### config.mk
export PLATFORM = ihp-sg13g2
export DESIGN_NAME = cgra_config_sequencer
export DESIGN_NICKNAME = d
export VERILOG_FILES = /design/src/rtl/cgra_config_sequencer.sv
export SDC_FILE = /design/constraint.sdc
export NUM_CORES = 1
export LEC_CHECK = 0
export BUFFER_PORTS_ARGS = -buffer_cell sg13g2_buf_2
export CORE_ASPECT_RATIO = 1.5
export CORE_MARGIN = 20
export CORE_UTILIZATION = 35
export CTS_CLUSTER_SIZE = 8
export DETAILED_ROUTE_END_ITERATION = 10
export PLACE_DENSITY = 0.52
export SYNTH_ARGS = -nofsm -noshare
export SYNTH_HDL_FRONTEND = slang
export SYNTH_SLANG_ARGS = --single-unit
### constraint.sdc
create_clock -name clk_in -period 1.4 [get_ports clk_in]
set_input_delay 0 -clock clk_in [delete_from_list [all_inputs] [get_ports clk_in]]
set_output_delay 0 -clock clk_in [all_outputs]
set_load 0.02 [all_outputs]
### src/rtl/cgra_config_sequencer.sv
// Config-word sequencer feeding the CGRA configuration bus: buffers (addr, data, last)
// words from a bitstream source and issues one per clock, then raises a sticky done.
module cgra_config_sequencer #(
  parameter int ADDR_W        = 32,
  parameter int DATA_W        = 32,
  parameter int DEPTH         = 4,
  parameter int SETTLE_CYCLES = 2
) (
  input  logic              clk_in,
  input  logic              reset_in,
  input  logic              cfg_valid_in,
  output logic              cfg_ready_out,
  input  logic [ADDR_W-1:0] cfg_addr_in,
  input  logic [DATA_W-1:0] cfg_data_in,
  input  logic              cfg_last_in,
  input  logic              config_stall_in,
  output logic [ADDR_W-1:0] config_addr_out,
  output logic [DATA_W-1:0] config_data_out,
  output logic              config_done_out,
  output logic [15:0]       word_count_out
);
  localparam int PW = $clog2(DEPTH);
  localparam int CW = PW + 1;
  localparam int SW = $clog2(SETTLE_CYCLES + 1);

  localparam logic [1:0] S_IDLE   = 2'd0;
  localparam logic [1:0] S_ISSUE  = 2'd1;
  localparam logic [1:0] S_SETTLE = 2'd2;
  localparam logic [1:0] S_DONE   = 2'd3;

  typedef struct packed {
    logic              last;
    logic [ADDR_W-1:0] addr;
    logic [DATA_W-1:0] data;
  } entry_t;

  entry_t          mem [DEPTH];
  entry_t          head;
  logic [PW-1:0]   wr_ptr, rd_ptr;
  logic [CW-1:0]   occ;
  logic            last_seen;
  logic [1:0]      state;
  logic [SW-1:0]   settle_cnt;
  logic            full, empty, active, push, pop;

  assign full   = (occ == CW'(DEPTH));
  assign empty  = (occ == '0);
  assign active = (state == S_IDLE) || (state == S_ISSUE);
  assign head   = mem[rd_ptr];

  assign cfg_ready_out = !full && !last_seen && active;
  assign push          = cfg_valid_in && cfg_ready_out;
  assign pop           = !empty && !config_stall_in && active;

  // Storage needs no reset; the pointers and occupancy define what is valid.
  always_ff @(posedge clk_in) begin
    if (push) mem[wr_ptr] <= '{last: cfg_last_in, addr: cfg_addr_in, data: cfg_data_in};
  end

  always_ff @(posedge clk_in) begin
    if (reset_in) begin
      wr_ptr          <= '0;
      rd_ptr          <= '0;
      occ             <= '0;
      last_seen       <= 1'b0;
      state           <= S_IDLE;
      settle_cnt      <= '0;
      config_addr_out <= '0;
      config_data_out <= '0;
      config_done_out <= 1'b0;
      word_count_out  <= '0;
    end else begin
      if (push) wr_ptr <= wr_ptr + PW'(1);
      if (pop)  rd_ptr <= rd_ptr + PW'(1);
      case ({push, pop})
        2'b10:   occ <= occ + CW'(1);
        2'b01:   occ <= occ - CW'(1);
        default: occ <= occ;
      endcase
      if (push && cfg_last_in) last_seen <= 1'b1;

      // Each issued word occupies the bus for exactly one cycle; all else is a no-op.
      if (pop) begin
        config_addr_out <= head.addr;
        config_data_out <= head.data;
        if (word_count_out != 16'hFFFF) word_count_out <= word_count_out + 16'd1;
      end else begin
        config_addr_out <= '0;
        config_data_out <= '0;
      end

      case (state)
        S_IDLE, S_ISSUE: begin
          if (pop) begin
            if (head.last) begin
              state      <= S_SETTLE;
              settle_cnt <= SW'(SETTLE_CYCLES);
            end else begin
              state <= S_ISSUE;
            end
          end
        end
        S_SETTLE: begin
          settle_cnt <= settle_cnt - SW'(1);
          if (settle_cnt == SW'(1)) begin
            state           <= S_DONE;
            config_done_out <= 1'b1;
          end
        end
        default: state <= S_DONE;
      endcase
    end
  end
endmodule

### ihp-sg13g2_excerpts/config.mk
# From ihp-sg13g2/config.mk (excerpt)
# A value set with ?= is a default, which the design's own settings replace.
export DONT_USE_CELLS += \
sg13g2_lgcp_1 \
sg13g2_sighold \
sg13g2_slgcp_1 \
sg13g2_dfrbp_2
export CORE_MARGIN ?= 17.5
export PLACE_DENSITY ?= 0.65
export MIN_ROUTING_LAYER    ?= Metal2
export MAX_ROUTING_LAYER    ?= Metal5
### ihp-sg13g2_excerpts/tech.lef
# From ihp-sg13g2/lef/sg13g2_tech.lef (excerpt)
LAYER Metal2
  TYPE ROUTING ;
  DIRECTION VERTICAL ;
  PITCH 0.48 ;
  WIDTH 0.20 ;
END Metal2
LAYER Metal3
  TYPE ROUTING ;
  DIRECTION HORIZONTAL ;
  PITCH 0.42 ;
  WIDTH 0.20 ;
END Metal3
LAYER Metal4
  TYPE ROUTING ;
  DIRECTION VERTICAL ;
  PITCH 0.48 ;
  WIDTH 0.20 ;
END Metal4
LAYER Metal5
  TYPE ROUTING ;
  DIRECTION HORIZONTAL ;
  PITCH 0.42 ;
  WIDTH 0.20 ;
END Metal5
# From ihp-sg13g2/lef/sg13g2_stdcell.lef (excerpt)
SITE CoreSite
  CLASS CORE ;
  SIZE 0.48 BY 3.78 ;
END CoreSite
### ihp-sg13g2_excerpts/setRC.tcl
# From ihp-sg13g2/setRC.tcl (excerpt)
# kohm/um and pF/um, for estimates until the routed wires are extracted.
set_layer_rc -layer Metal2 -resistance 2.53519E-03 -capacitance 1.69121E-04
set_layer_rc -layer Metal3 -resistance 1.54329E-03 -capacitance 1.82832E-04
set_layer_rc -layer Metal4 -resistance 6.31424E-04 -capacitance 1.66454E-04
set_layer_rc -layer Metal5 -resistance 6.84051E-04 -capacitance 8.57431E-05
set_wire_rc -signal -resistance 2.07259E-03 -capacitance 1.73072E-04
set_wire_rc -clock -resistance 2.48603E-03 -capacitance 1.44812E-04
### ihp-sg13g2_excerpts/cells.lib
/* Excerpt of the cell library that the flow read, with its values unchanged. It holds, for a
   selection of cell families, the type with the most total area after synthesis of run 1. It also
   covers part of the worst setup path after layout of run 1. Delay tables are given for some arcs
   of that path, cut to the rows and columns near its slews and loads. Of an arc's conditions, only
   those that set its delay on the path are kept. Further tables are examples, with their first few
   index points only. Everything else is left out. */
/* ihp-sg13g2/lib/sg13g2_stdcell_typ_1p20V_25C.lib */
library (sg13g2_stdcell_typ_1p20V_25C) {
  delay_model : table_lookup;
  capacitive_load_unit (1,pf);
  leakage_power_unit : "1pW";
  time_unit : "1ns";
  voltage_unit : "1V";
  nom_temperature : 25;
  nom_voltage : 1.2;
  operating_conditions (sg13g2_stdcell_typ_1p20V_25C) {
    process : 1;
    temperature : 25;
    voltage : 1.2;
  }
  lu_table_template (TIMING_DELAY_7x7ds1) {
    variable_1 : input_net_transition;
    variable_2 : total_output_net_capacitance;
  }
  power_lut_template (passive_POWER_7x1ds1) {
    variable_1 : input_transition_time;
  }
  cell (sg13g2_and2_1) {
    area : 9.072;
    cell_leakage_power : 137.61;
    pin (X) {
      direction : "output";
      function : "(A*B)";
    }
    pin (A) {
      direction : "input";
      capacitance : 0.00254256;
      rise_capacitance : 0.00254437;
      fall_capacitance : 0.00254074;
    }
    pin (B) {
      direction : "input";
      capacitance : 0.00253612;
      rise_capacitance : 0.0025895;
      fall_capacitance : 0.00248274;
    }
  }
  cell (sg13g2_buf_2) {
    area : 9.072;
    pin (X) {
      direction : "output";
      function : "A";
      timing () {
        related_pin : "A";
        timing_sense : positive_unate;
        timing_type : combinational;
        cell_fall (TIMING_DELAY_7x7ds1) {
          index_1 ("0.0186, 0.0966, 0.174");
          index_2 ("0.001, 0.0468");
          values ( \
            "0.0610477, 0.122568", \
            "0.0973287, 0.160149", \
            "0.121182, 0.185907" \
          );
        }
      }
    }
    pin (A) {
      direction : "input";
      capacitance : 0.00261926;
      rise_capacitance : 0.002663;
      fall_capacitance : 0.00257552;
    }
  }
  cell (sg13g2_buf_8) {
    area : 23.5872;
    cell_leakage_power : 692.69;
    pin (X) {
      direction : "output";
      function : "A";
    }
    pin (A) {
      direction : "input";
      capacitance : 0.00856578;
      rise_capacitance : 0.00870885;
      fall_capacitance : 0.00842272;
    }
  }
  cell (sg13g2_dfrbpq_1) {
    area : 48.9888;
    cell_leakage_power : 510.516;
    pin (Q) {
      direction : "output";
      function : "IQ";
      timing () {
        related_pin : "CLK";
        timing_sense : non_unate;
        timing_type : rising_edge;
        cell_fall (TIMING_DELAY_7x7ds1) {
          index_1 ("0.0186, 0.0966, 0.174");
          index_2 ("0.001, 0.0234");
          values ( \
            "0.154285, 0.209118", \
            "0.191894, 0.246853", \
            "0.217177, 0.272107" \
          );
        }
      }
    }
    pin (CLK) {
      direction : "input";
      capacitance : 0.00276968;
      rise_capacitance : 0.00296935;
      fall_capacitance : 0.00253673;
      internal_power () {
        rise_power (passive_POWER_7x1ds1) {
          index_1 ("0.0186, 0.0966");
          values ( \
            "0.0110468, 0.0106605" \
          );
        }
      }
    }
    pin (D) {
      direction : "input";
      capacitance : 0.00141962;
      rise_capacitance : 0.00140953;
      fall_capacitance : 0.00142972;
    }
    pin (RESET_B) {
      direction : "input";
      capacitance : 0.00508666;
      rise_capacitance : 0.00509659;
      fall_capacitance : 0.00507838;
    }
    ff (IQ,IQN) {
      clear : "RESET_B'";
      clocked_on : "CLK";
      next_state : "D";
    }
  }
  cell (sg13g2_mux2_1) {
    area : 18.144;
    cell_leakage_power : 246.339;
    pin (X) {
      direction : "output";
      function : "(!S*A0)+(S*A1)";
      timing () {
        related_pin : "S";
        timing_sense : negative_unate;
        timing_type : combinational;
        when : "(A0 * !A1)";
        cell_rise (TIMING_DELAY_7x7ds1) {
          index_1 ("0.0186, 0.0966");
          index_2 ("0.001, 0.0234");
          values ( \
            "0.115562, 0.184804", \
            "0.148863, 0.218209" \
          );
        }
      }
    }
    pin (A0) {
      direction : "input";
      capacitance : 0.00278055;
      rise_capacitance : 0.00282301;
      fall_capacitance : 0.00273808;
    }
    pin (A1) {
      direction : "input";
      capacitance : 0.00288461;
      rise_capacitance : 0.0029269;
      fall_capacitance : 0.00284232;
    }
    pin (S) {
      direction : "input";
      capacitance : 0.00505031;
      rise_capacitance : 0.00509659;
      fall_capacitance : 0.00500403;
    }
  }
  cell (sg13g2_nand3_1) {
    area : 9.072;
    pin (Y) {
      direction : "output";
      function : "!(A*B*C)";
      timing () {
        related_pin : "C";
        timing_sense : negative_unate;
        timing_type : combinational;
        cell_fall (TIMING_DELAY_7x7ds1) {
          index_1 ("0.0186, 0.0966");
          index_2 ("0.001, 0.0234");
          values ( \
            "0.0571511, 0.192513", \
            "0.0828929, 0.223763" \
          );
        }
      }
    }
    pin (A) {
      direction : "input";
      capacitance : 0.00287977;
      rise_capacitance : 0.00291574;
      fall_capacitance : 0.0028438;
    }
    pin (B) {
      direction : "input";
      capacitance : 0.00300949;
      rise_capacitance : 0.00311491;
      fall_capacitance : 0.00290407;
    }
    pin (C) {
      direction : "input";
      capacitance : 0.00297917;
      rise_capacitance : 0.00310025;
      fall_capacitance : 0.00285809;
    }
  }
  cell (sg13g2_nor2_1) {
    area : 7.2576;
    cell_leakage_power : 82.9235;
    pin (Y) {
      direction : "output";
      function : "!(A+B)";
    }
    pin (A) {
      direction : "input";
      capacitance : 0.00304068;
      rise_capacitance : 0.00301218;
      fall_capacitance : 0.00306918;
    }
    pin (B) {
      direction : "input";
      capacitance : 0.00291906;
      rise_capacitance : 0.00299277;
      fall_capacitance : 0.00284534;
    }
  }
  cell (sg13g2_or2_1) {
    area : 9.072;
    pin (X) {
      direction : "output";
      function : "(A+B)";
      timing () {
        related_pin : "A";
        timing_sense : positive_unate;
        timing_type : combinational;
        cell_fall (TIMING_DELAY_7x7ds1) {
          index_1 ("0.0186, 0.0966");
          index_2 ("0.001, 0.0234");
          values ( \
            "0.0927283, 0.157376", \
            "0.122088, 0.187558" \
          );
        }
      }
    }
    pin (A) {
      direction : "input";
      capacitance : 0.00246875;
      rise_capacitance : 0.0024593;
      fall_capacitance : 0.00247819;
    }
    pin (B) {
      direction : "input";
      capacitance : 0.00229712;
      rise_capacitance : 0.00234896;
      fall_capacitance : 0.00224527;
    }
  }
}
[Word level (Yosys, flattened, before mapping)]
Memories as Yosys holds them, arrays and structs flattened. A register that Yosys moved wholly into a read port is not among the register bits.
Cells that the tools add are included.
Cells by class
  add/subtract/negate cells: 6
  order comparisons: 0
  shifts and indexed selects: 0
  equal/unequal tests: 10
  div/mod/pow operators: 0
  reduce and logical (&&, ||, !) cells: 21
  bitwise operators: 1
  multiplexer cells: 12
  $mul: 0
Operators with widths (count)
  $add A16 B1 Y16 const B: 1
  $ne A16 B16 Y1 const B: 1
  $mux W2: 7
  $pmux W2 S2: 2
  $eq A2 B1 Y1 const B: 3
  $logic_and A1 B1 Y1: 6
  $ne A2 B2 Y1 const B: 3
  $pmux W3 S2: 1
  $reduce_and A2 Y1: 3
  $add A2 B1 Y2 const B: 2
  $eq A2 B2 Y1 const B: 2
  $logic_not A1 Y1: 4
  $reduce_bool A2 Y1: 2
  $reduce_or A2 Y1: 2
  $add A3 B1 Y3 const B: 1
  $eq A3 B3 Y1 const B: 1
  $logic_not A3 Y1: 1
  $reduce_and A3 Y1: 1
  $sub A3 B1 Y3 const B: 1
  $logic_not A2 Y1: 1
  $mux W1: 2
  $sub A2 B1 Y2 const B: 1
  $logic_or A1 B1 Y1: 1
  $not A1 Y1: 1
Storage, ports and cells
  memory bits (read-only): 0
  input port bits: 69
  output and inout port bits: 82
  memory bits (writable): 260
  latch bits: 0
  logic and storage cells: 61
  register bits: 93
  memories kept: 1
Memory list
  mem: depth 4, width 65, read ports 1, clocked after Yosys merged registers in 1, wr ports 1, RTL line 37  | entry_t mem [DEPTH];

[Logic depth before layout (Yosys ltp)]
Gate-level depths: netlist of run 1.
  depth in word-level cells: 7
  depth in mapped cells: 10
  gate-level depth less buffers: 5

[Worst setup path before layout of run 1]
No wires, ideal clock.
  kind: flip-flop to flip-flop
  start point: register state[1]
  end point: memory mem[2][14] in the netlist's numbering
  clock period less this slack: 1290 ps
  slack: 110 ps
  data required time: 1282 ps
  data arrival time: 1172 ps
  stages on the path, launching flop included: 11
  setup time: 118 ps
  path buffers: 5
  cells stage by stage: dfrbpq_1 > buf_8 > or2_1 > a21oi_2 > and2_1 > buf_8 > nand3_1 > buf_1 > buf_8 > buf_8 > mux2_1
Between the ends
  longest elaborated chain between the ends: 6
  elaborated cells between the ends (all ways): 7
  classes of those cells: eq/ne (1); mux (2); reduce/logical (4)
RTL lines
  start: declaration: RTL line 42  | logic [1:0] state;
  start signal: assignment: RTL line 66  | state <= S_IDLE;
  start signal: assignment: RTL line 96  | state <= S_SETTLE;
  start signal: assignment: RTL line 99  | state <= S_ISSUE;
  $eq A2 B1 Y1 / $logic_not A2 Y1 (equally long branches): RTL line 48  | assign active = (state == S_IDLE) || (state == S_ISSUE);
  $logic_or A1 B1 Y1 *: RTL line 48
  $logic_and A1 B1 Y1 *: RTL line 51  | assign cfg_ready_out = !full && !last_seen && active;
  net cfg_ready_out: RTL line 12  | output logic cfg_ready_out,
  $logic_and A1 B1 Y1 *: RTL line 52  | assign push = cfg_valid_in && cfg_ready_out;
  $mux W1 *: RTL line 57  | if (push) mem[wr_ptr] <= '{last: cfg_last_in, addr: cfg_addr_in, data: cfg_data_in};
  $mux W1 (not written as such) *: RTL line 57
  end: declaration: RTL line 37
Mark *: on every way through the listed nets, which the timed path passes. The rest lies on a longest branch.

[Worst setup path after layout of run 1]
  start point: register state[1]
  end point: memory mem[3][51] in the netlist's numbering
Between the ends
  longest elaborated chain between the ends: 6
  elaborated cells between the ends (all ways): 7
  classes of those cells: eq/ne (1); mux (2); reduce/logical (4)
RTL lines (RTL line)
  $eq A2 B1 Y1 / $logic_not A2 Y1 (equally long branches): 48
  $logic_or A1 B1 Y1 *: 48
  $logic_and A1 B1 Y1 *: 51
  $logic_and A1 B1 Y1 *: 52
  $mux W1 *: 57
  $mux W1 (not written as such) *: 57
Every way passes the cells marked *; elsewhere a longest branch is shown, timed or not.

[Cells and area after synthesis of run 1, for the excerpt's cell types]
Instances and area
  dfrbpq_1: count 355, area 17391.0 µm²
  mux2_1: count 265, area 4808.2 µm²
  and2_1: count 72, area 653.2 µm²
  buf_8: count 20, area 471.7 µm²
  nor2_1: count 25, area 181.4 µm²
  nand3_1: count 6, area 54.4 µm²
  buf_2: count 5, area 45.4 µm²
  or2_1: count 2, area 18.1 µm²
  other types (27): count 191, area 3775.8 µm²
  all cells: count 941, area 27399.3 µm²

[Worst setup path after layout of run 1, arc by arc]
Loads are pin plus wire capacitance. Wire resistance can move a delay away from a plain table lookup.
Launch
  kind: flip-flop to flip-flop
  clock arrival at the launching flip-flop: 0.2761 ns
Arcs
  dfrbpq_1: timing arc CLK -> Q, edge in and out rise -> fall, input wire delay 0.0000 ns, slew at the input 0.0240 ns, load 0.0098 pF, arc delay 0.1783 ns, output arrival 0.4544 ns
  or2_1: timing arc A -> X, edge in and out fall -> fall, input wire delay 0.0001 ns, slew at the input 0.0386 ns, load 0.0104 pF, arc delay 0.1274 ns, output arrival 0.5818 ns
  a21oi_2: timing arc B1 -> Y, edge in and out fall -> rise, input wire delay 0.0002 ns, slew at the input 0.0482 ns, load 0.0156 pF, arc delay 0.0948 ns, output arrival 0.6768 ns
  and2_2: timing arc B -> X, edge in and out rise -> rise, input wire delay 0.0001 ns, slew at the input 0.0902 ns, load 0.0165 pF, arc delay 0.1437 ns, output arrival 0.8206 ns
  nand3_1: timing arc C -> Y, edge in and out rise -> fall, input wire delay 0.0002 ns, slew at the input 0.0508 ns, load 0.0098 pF, arc delay 0.1219 ns, output arrival 0.9428 ns
  buf_4: timing arc A -> X, edge in and out fall -> fall, input wire delay 0.0001 ns, slew at the input 0.1125 ns, load 0.0218 pF, arc delay 0.1195 ns, output arrival 1.0623 ns
  buf_2: timing arc A -> X, edge in and out fall -> fall, input wire delay 0.0006 ns, slew at the input 0.0335 ns, load 0.0456 pF, arc delay 0.1273 ns, output arrival 1.1902 ns
  buf_4: timing arc A -> X, edge in and out fall -> fall, input wire delay 0.0013 ns, slew at the input 0.0825 ns, load 0.0649 pF, arc delay 0.1372 ns, output arrival 1.3288 ns
  mux2_1: timing arc S -> X, edge in and out fall -> rise, input wire delay 0.0008 ns, slew at the input 0.0644 ns, load 0.0026 pF, arc delay 0.1400 ns, output arrival 1.4696 ns
End of the path
  data arrival time: 1.4696 ns
  data required time: 1.5601 ns
  slack: 0.0904 ns

==> results of run 1 <==
## state kept, by name, indices dropped and copies added, names as in the netlist, named ones only
register         count
config_addr_out     32
config_data_out     32
rd_ptr               2
last_seen            1
mem                260
settle_cnt           2
wr_ptr               2
state                2
word_count_out      16
config_done_out      1
occ                  3
## layout make-up
type,instances,share of cell area [%]
sequential,355,49.2
clock buffer,58,7.44
timing repair buffer,316,10.3
inverter,7,0.108
multi-input combinational,514,25.7
tie,355,7.29
## synth_stat cells, drive strengths merged, types with 2 or more instances
cell type / number / area share [%]
a21oi: 13 / 0.45
and2: 72 / 2.4
and3: 2 / 0.093
and4: 2 / 0.11
buf: 64 / 3.3
dfrbpq: 355 / 63
inv: 7 / 0.14
mux2: 265 / 18
mux4: 65 / 9.0
nand2: 8 / 0.23
nand2b: 4 / 0.13
nand3: 6 / 0.20
nand3b: 3 / 0.14
nand4: 5 / 0.20
nor2: 26 / 0.70
nor2b: 6 / 0.24
nor3: 10 / 0.38
nor4: 2 / 0.12
o21ai: 6 / 0.20
or2: 2 / 0.066
or3: 3 / 0.14
xnor2: 7 / 0.37
xor2: 5 / 0.26
## worst max-delay path: stages (launching register included)
cell,delay (ns)
dfrbpq_1,0.18
or2_1,0.13
a21oi_2,0.09
and2_2,0.14
nand3_1,0.12
buf_4,0.12
buf_2,0.13
buf_4,0.14
mux2_1,0.14
## path summary, 6_finish.rpt
kind | startpoint | end | slack, ns | cells past startpoint
worst max-delay path | state[1]$_SDFFE_PP0P_ | mem[3][51]$_DFFE_PP_ | 0.09 | 8
worst max register to register | state[1]$_SDFFE_PP0P_ | mem[3][51]$_DFFE_PP_ | 0.09 | 8
worst min register to register | last_seen$_SDFFE_PP0P_ | last_seen$_SDFFE_PP0P_ | 0.29 | 2
worst min-delay path | reset_in | word_count_out[3]$_SDFFE_PP0P_ | 0.05 | 3
## where the power goes
part           total, mW  switching, mW  internal (mW)
sequential          20.3           1.24           19.0
combinational       6.21           2.06           4.15
clock               9.07           3.05           6.02
total               35.5           6.34           29.2
## cell families after synthesis
kind of cell	count (synthesis)	synth area share (%)
DFF	355	63.5
muxes	330	26.6
and+or+nand+nor	151	5.13
buffers and inverters	71	3.40
AOI/OAI and AO/OA	21	0.748
xor gates and xnor gates	12	0.636
other	1	0.0265
## cells in the final DEF (no fill, tap or decap), types with 12 or more instances in the layout
cell and instances:
nor2_1 25, a21oi_1 12, buf_8 18, buf_16 58, mux4_1 65, dlygate4sd3_1 65
buf_2 174, and2_1 71, mux2_1 265, buf_4 22, dfrbpq_1 355, tiehi 355
buf_1 37
## metal layers
metal / part of all wire [%] / global-route usage (%) / wire length [um] / vias to the layer above
Metal1: - / - / - / 4719
Metal2: 54 / 14.3 / 24600 / 3638
Metal3: 46 / 9.87 / 21300 / 16
Metal4: 0.061 / 0 / 28 / 0
Metal5: 0 / 0 / 0 / -
## stage by stage
stage                     utilization, %  power, mW  std cells  worst slack, ns
after floorplan                        -       24.9       1295            0.110
after global placement              41.3       26.5       1481           0.0268
after detailed placement            41.3       26.6       1481           0.0113
after CTS                           46.1       35.9       1604           0.0165
after global routing                46.1       37.0       1605          0.00633
final                               46.1       35.5       1605           0.0904
## what timing repair did
item	CTS	global route
endpoints found under the hold margin	261	0
setup buffers	0	1
hold buffers	65	0
resized for setup	0	4
endpoints found under the setup margin	0	45
==> impl_results.md, run 1 <==
* Max Fanout on Critical Path at 8
* Chip width at 268 um
* Power Dens Cells at 1000 mW/mm2
* Synthesized instance count at 941
* Routed WL at 45.9 mm
* Row Count at 89
* Synthesis-stage register bit count at 355
* Die height at 383 um
* Pins over their slew limit at 0
* Multi-input gate area at 0.00908 mm2
* Initial drt markers at 232
* Worst endpoint required time at 1.56 ns
* Clock buffer count from CTS at 54
* Register Area at 0.0174 mm2
* Top FF cell, synth: dfrbpq_1
* CTS tree: done
* H-tree depth at 3
* Routability cong. at 0.507
* Setup-failing EPs final at 0
* Final Cell Area at 0.0354 mm2
* Slew HR at 89.2%
* Worst-margin pin slew at 0.271 ns
* Max-fanout violation count at 0
* Worst setup EP type: flip-flop
* Status: complete, no violations
* Synth unique cells at 35
* Area grow syn2layout at 29.1%
* Fill count at 4254
* WHS at 0.0482 ns
* DIE AREA at 0.103 mm2
* I/O pins at 151
* DR vias at 8373
* RSZ-0062 raised after global routing: no
* Max cap viols at 0
* Root Driver: buf_16
* Layout Nets at 1672
* Maximum vdd drop at 0.00911 V
* Max Clk Rate at 764 MHz
* Fin crit share at 93.5%
* Register area share after synthesis at 63.5%
* Post-Syn Area per Cell at 29.1 um2
* Leakage at 2850 nW
* GRT Total Usage at 5.95%
* Layout cell share with drive strength beyond 1 at 17.6%
* Residual DRC at 0
* Vias in the first global route at 9680
* IO Port Bufs at 150
* Hold Crit Class: input pin to flip-flop
* Synth Cell Area at 0.0274 mm2
* Initial Util at 35.7%
* N_diodes at 0
* Critical path class: flip-flop to flip-flop
* Clock Sinks at 355
* HPWL Detailed at 34.0 mm
* Global-route wire length before repair at 70.7 mm
* Crit path time final at 1.31 ns
* Startpoint types: flip-flop
* Dpl cell area at 0.0317 mm2
* Vias per inst at 5.22
* Synth Warn # at 1
* Skew-Pair Late Insertion Delay at 0.28 ns
* Pin count of the biggest net entering global routing at 9
* WL/cell at 28.6 um
* N_taps at 0
* Critical Path AT at 1.47 ns
* Final Skew at 0.00578 ns
* Hold Vio Cnt, Final at 0
* Setup_tns at 0 ns
* DRT Pass-1 Iters at 4
* Initial antenna violation count at 0
* Clock-pin slew on the worst setup and hold paths at 0.02 ns
* Clock Tree Buf Depth at 3
* Post-route ant nets at 0
* Gr ovfl total at 0
* Core Area at 0.0767 mm2
Power figures use the tool's default switching activity.
==> inputs of run 2 (changes only) <==
--- a/config.mk
+++ b/config.mk
@@ -5,6 +5,7 @@
 export SDC_FILE = /design/constraint.sdc
 export NUM_CORES = 1
 export LEC_CHECK = 0
+export ABC_AREA = 1
 export BUFFER_PORTS_ARGS = -buffer_cell sg13g2_buf_2
 export CORE_ASPECT_RATIO = 1.5
 export CORE_MARGIN = 20
==> impl_results.md, run 2 <==
* Status: finished with violations
* Violated checks: setup timing
* Commonest cells post-synth: dfrbpq_1 (355), o21ai_1 (335), nand2_1 (283)
* Vias in the first global route at 13059
* Initial Util at 35.5%
* Clock Tree Buf Depth at 3
* Top-area cell type share of the netlist area at 61.6%
* IO Port Bufs at 150
* Area grow syn2layout at 32.0%
* Synthesized instance count at 1671
* Die height at 388 um
* Maximum vdd drop at 0.0204 V
* Number of flip-flops in the largest register at 260
* CTS tree: done
* Max Fanout on Critical Path at 8
* Register area share after synthesis at 61.6%
* N_taps at 0
* Max Clk Rate at 639 MHz
* Hold Crit Class: input pin to flip-flop
* Clock-pin slew on the worst setup and hold paths at 0.03 ns
* Pin count of the biggest net entering global routing at 9
* Final Cell Area at 0.0373 mm2
* Slack of the critical path at -0.165 ns
* Critical path class: flip-flop to flip-flop
* DP Worst Slack at -0.178 ns
* GRT Total Usage at 6.82%
* Gr ovfl total at 0
* DRT Pass-1 Iters at 4
* Root Driver: buf_16
* Fin crit share at 112%
* Crit path time final at 1.57 ns
* Critical Path AT at 1.72 ns
* Slew HR at 91.2%
* Core Area at 0.0796 mm2
* Highest-count cells in the layout ignoring fill and taps: tiehi (355), dfrbpq_1 (350), o21ai_1 (335), nand2_1 (280), buf_2 (188)
* RSZ-0062 raised after global routing: yes
* I/O pins at 151
* Top cells by area, synth: dfrbpq_1 (62%), o21ai_1 (11%), nand2_1 (7.3%)
* Max cap viols at 0
* Most common cell after layout, fill and taps aside: tiehi
* Final Skew at 0.00578 ns
* Top FF cell, synth: dfrbpq_1
* Initial drt markers at 379
* HPWL Detailed at 40.8 mm
* Synth Cell Area at 0.0282 mm2
* Top flop regs: mem (260), config_addr_out (32), config_data_out (32)
* Layout cell share with drive strength beyond 1 at 13.3%
* Largest Register: mem
* Synth Warn # at 1
* Worst setup EP type: flip-flop
* DR vias at 12472
* Vias per inst at 5.13
* Synthesis-stage register bit count at 355
* N_diodes at 0
* Dpl cell area at 0.0334 mm2
* Global-route wire length before repair at 85.7 mm
* Skew-Pair Late Insertion Delay at 0.28 ns
* Worst-margin pin slew at 0.220 ns
* Row Count at 91
* Pins over their slew limit at 0
* Residual DRC at 0
* Leakage at 2860 nW
* Post-Syn Area per Cell at 16.9 um2
* Clock buffer count from CTS at 54
* Post-synth top area cell: dfrbpq_1
* Hold Vio Cnt, Final at 0
* Setup-failing EPs final at 14
* Worst endpoint required time at 1.55 ns
* Startpoint types: flip-flop
* DIE AREA at 0.105 mm2
* Post-route ant nets at 0
* Initial antenna violation count at 0
* Routed WL at 54.5 mm
* Routability cong. at 0.497
* WL/cell at 22.4 um
* Most common cell in the netlist: dfrbpq_1
* Clock Sinks at 355
* Fill count at 4747
* Chip width at 272 um
* H-tree depth at 3
* Synth unique cells at 25
* Power Dens Cells at 970 mW/mm2
* Layout Nets at 2499
* Max-fanout violation count at 0
run 2: layer usage:
metal | up-vias | GRT usage (%) | wire length [um]
Metal1 | 6918 | - | -
Metal4 | 0 | 0 | 229
Metal5 | - | 0 | 0
Metal3 | 68 | 10.8 | 23700
Metal2 | 5486 | 17.1 | 30600
run 2: final cells by class:
cell class                      instances  area [um2]  area share (%)
Timing Repair Buffer                  467        4700            12.6
Inverter                              154         844            2.26
Multi-Input combinational cell       1043        9110            24.5
Tie cell                              355        2580            6.91
Sequential cell                       355       17400            46.7
Clock buffer                           58        2630            7.06
run 2: repair_timing:
| action | CTS | global route |
|---|---|---|
| hold buffers | 66 | 0 |
| setup buffers | 15 | 3 |
| gates resized for setup | 6 | 17 |
| hold endpoints to repair | 264 | 0 |
| pin swaps | 1 | 3 |
| endpoints found under the setup margin | 34 | 262 |
run 2: cells by family after synthesis:
group / count (synthesis) / share of synthesized area, %
xor gates and xnor gates: 7 / 0.360
AOI/OAI and AO/OA: 490 / 15.9
other: 1 / 0.0257
and+or+nand+nor: 546 / 15.8
buffers and inverters: 272 / 6.28
DFF: 355 / 61.6
run 2: path summary, 6_finish.rpt:
check,depth (start not counted),end,from,slack (ns)
max reg2reg,11,word_count_out[2]$_SDFFE_PP0P_,word_count_out[2]$_SDFFE_PP0P_,-0.17
min,4,wr_ptr[0]$_SDFFE_PP0P_,cfg_valid_in,0.05
max,11,word_count_out[2]$_SDFFE_PP0P_,word_count_out[2]$_SDFFE_PP0P_,-0.17
min reg2reg,2,mem[0][62]$_DFFE_PP_,mem[0][62]$_DFFE_PP_,0.28
run 2: stage by stage:
step	total power [mW]	util (%)	hold slack (ns)	instances	TNS, ns
5_1_grt	38.0	46.8	0.0250	2432	-3.86
3_3_place_gp	26.9	41.9	0.211	2290	-0.800
4_1_cts	36.4	46.7	0.0252	2430	-1.87
2_1_floorplan	24.6	-	0.110	2025	-1.23
6_report	36.1	46.8	0.0456	2432	-1.67
3_5_place_dp	27.1	41.9	0.217	2291	-2.66
run 2: power breakdown:
group          total, mW  switching, mW  internal (mW)
clock               9.09           3.07           6.02
sequential          20.3           1.17           19.2
combinational       6.71           3.77           2.94
run 2: worst max-delay path: stages (launching register included):
cell,delay (ns)
dfrbpq_2,0.19
inv_2,0.04
nor3_2,0.10
nand4_1,0.17
nor3_2,0.12
nand4_1,0.17
nor3_2,0.14
nand3_1,0.16
buf_4,0.14
buf_2,0.09
nand3_1,0.05
a21oi_2,0.07
==> inputs of run 3 (changes only) <==
--- a/config.mk
+++ b/config.mk
@@ -12,7 +12,10 @@
 export CORE_UTILIZATION = 35
 export CTS_CLUSTER_SIZE = 8
 export DETAILED_ROUTE_END_ITERATION = 10
+export GPL_TIMING_DRIVEN = 0
 export PLACE_DENSITY = 0.52
+export RECOVER_POWER = 25
+export SLEW_MARGIN = 10
 export SYNTH_ARGS = -nofsm -noshare
 export SYNTH_HDL_FRONTEND = slang
 export SYNTH_SLANG_ARGS = --single-unit
==> impl_results.md, run 3 (synthesized netlist as in run 2, its figures left out) <==
* Status: finished with violations
* Violated checks: setup timing
* WL/cell at 27.3 um
* Slew HR at 89.3%
* Critical path class: flip-flop to flip-flop
* Combinational share of power at 23.2%
* Metal2 usage at 20.8%
* Placed Cells incl. Taps at 2286
* Routed WL at 67.8 mm
* Final Core Density at 51.0%
* CTS tree: done
* Number of flip-flops in the largest register at 260
* Residual DRC at 0
* Vias in the first global route at 13574
* Skew-Pair Late Insertion Delay at 0.29 ns
* Core Area at 0.0796 mm2
* WHS at 0.142 ns
* R2R depth at 13
* Fin crit share at 111%
* Layout cell share with drive strength beyond 1 at 17.5%
* Chip width at 272 um
* Gr ovfl total at 0
* Pin count of the biggest net entering global routing at 9
* Layout Nets at 2554
* Final Skew at 0.0157 ns
* Max Fanout on Critical Path at 4
* Clock Sinks at 355
* Global route hottest layer: Metal2
* Vias per inst at 5.27
* Worst endpoint required time at 1.55 ns
* Hold Path Cell Cnt at 6
* DRT Pass-1 Iters at 4
* Die height at 388 um
* Global-route wire length before repair at 99.0 mm
* Power Dens Cells at 947 mW/mm2
* Largest Register: mem
* Row Count at 91
* Pins over their slew limit at 0
* Setup-failing EPs final at 15
* Slack of the critical path at -0.154 ns
* I/O pins at 151
* Root Driver: buf_16
* N_taps at 0
* RSZ-0062 raised after global routing: yes
* Hold Vio Cnt, Final at 0
* H-tree depth at 3
* Max-fanout violation count at 0
* Worst-margin pin slew at 0.269 ns
* Clock share of power at 23.8%
* Initial antenna violation count at 0
* Pint at 29.4 mW
* HPWL Detailed at 50.2 mm
* DP Worst Slack at -0.695 ns
* Area grow syn2layout at 43.8%
* Clock-pin slew on the worst setup and hold paths at 0.03 ns
* GR Util Metal3 at 12.8%
* Startpoint types: flip-flop
* Clock buffer count from CTS at 54
* DR vias at 13115
* Clock Tree Buf Depth at 3
* Routability cong. at 0.495
* Max cap viols at 0
* DIE AREA at 0.105 mm2
* GR Util Metal4 at 0.0204%
* GRT Total Usage at 8.22%
* Initial Util at 35.5%
* Critical Path AT at 1.71 ns
* IO Port Bufs at 149
* Switching fraction of total power at 23.4%
* Net Switching at 8.97 mW
* Top flop regs: mem (260), config_addr_out (32), config_data_out (32)
* Finished Layout Cells at 2487
* N_diodes at 0
* Hold Crit Class: input pin to flip-flop
* Post-route ant nets at 0
* Max Clk Rate at 644 MHz
* Highest-count cells in the layout ignoring fill and taps: tiehi (355), dfrbpq_1 (348), o21ai_1 (335), nand2_1 (237), buf_1 (187)
* Leakage at 2720 nW
* Fill count at 4551
* Sequential share of power at 53.0%
* Maximum vdd drop at 0.0392 V
* Initial drt markers at 566
* Most common cell after layout, fill and taps aside: tiehi
* Crit path time final at 1.55 ns
* Worst setup EP type: flip-flop
run 3: cell type report:
class / count / area [um2] / share of cell area (%)
Timing Repair Buffer: 407 / 5720 / 14.1
Sequential cell: 355 / 17400 / 42.9
Clock buffer: 58 / 2630 / 6.48
Multi-Input combinational cell: 1043 / 9380 / 23.1
Tie cell: 355 / 2580 / 6.35
Inverter: 154 / 849 / 2.09
Buffer: 115 / 2030 / 5.00
run 3: metal layers:
metal | wire (um) | up-vias
Metal5 | 54 | -
Metal4 | 1190 | 5
Metal3 | 28900 | 190
Metal2 | 37700 | 5892
Metal1 | - | 7028
run 3: power by group through the flow:
stage	clock, mW	sequential, mW	combinational (mW)
after floorplan	0	20.3	4.36
after global placement	0	20.3	6.35
after detailed placement	0	20.4	6.88
after CTS	9.26	20.3	7.53
after global routing	9.61	20.6	9.87
final	9.13	20.4	8.92
run 3: through the flow:
step	area (um2)	total power, mW	TNS (ns)
floorplan	30800	24.6	-1.23
global placement	32200	26.7	-93.34
detailed placement	33000	27.3	-160.85
CTS	37700	37.1	-2.47
global route	40600	40.1	-11.74
finish	40600	38.4	-1.86
run 3: timing repair:
action,CTS,global route
pin swaps,13,26
hold endpoints to repair,263,0
setup buffers,33,54
hold buffers,68,0
gates resized for setup,201,295
gates cloned,0,0
endpoints found under the setup margin,343,318
run 3: path summary, 6_finish.rpt:
kind / startpoint / end / slack [ns]
max: word_count_out[1]$_SDFFE_PP0P_ / word_count_out[2]$_SDFFE_PP0P_ / -0.15
min reg2reg: mem[0][24]$_DFFE_PP_ / mem[0][24]$_DFFE_PP_ / 0.28
max reg2reg: word_count_out[1]$_SDFFE_PP0P_ / word_count_out[2]$_SDFFE_PP0P_ / -0.15
min: config_stall_in / state[1]$_SDFFE_PP0P_ / 0.14
run 3: critical path, stage by stage (launching register included):
cell and delay, ns:
dfrbpq_2 0.19, nand2_2 0.06, nor3_2 0.11, nand4_1 0.10, buf_2 0.11, nor3_2 0.10, nand4_1 0.16, nor3_2 0.13
nand3_1 0.09, buf_4 0.10, nand2_2 0.07, buf_1 0.09, nand2_2 0.05, a21oi_2 0.06
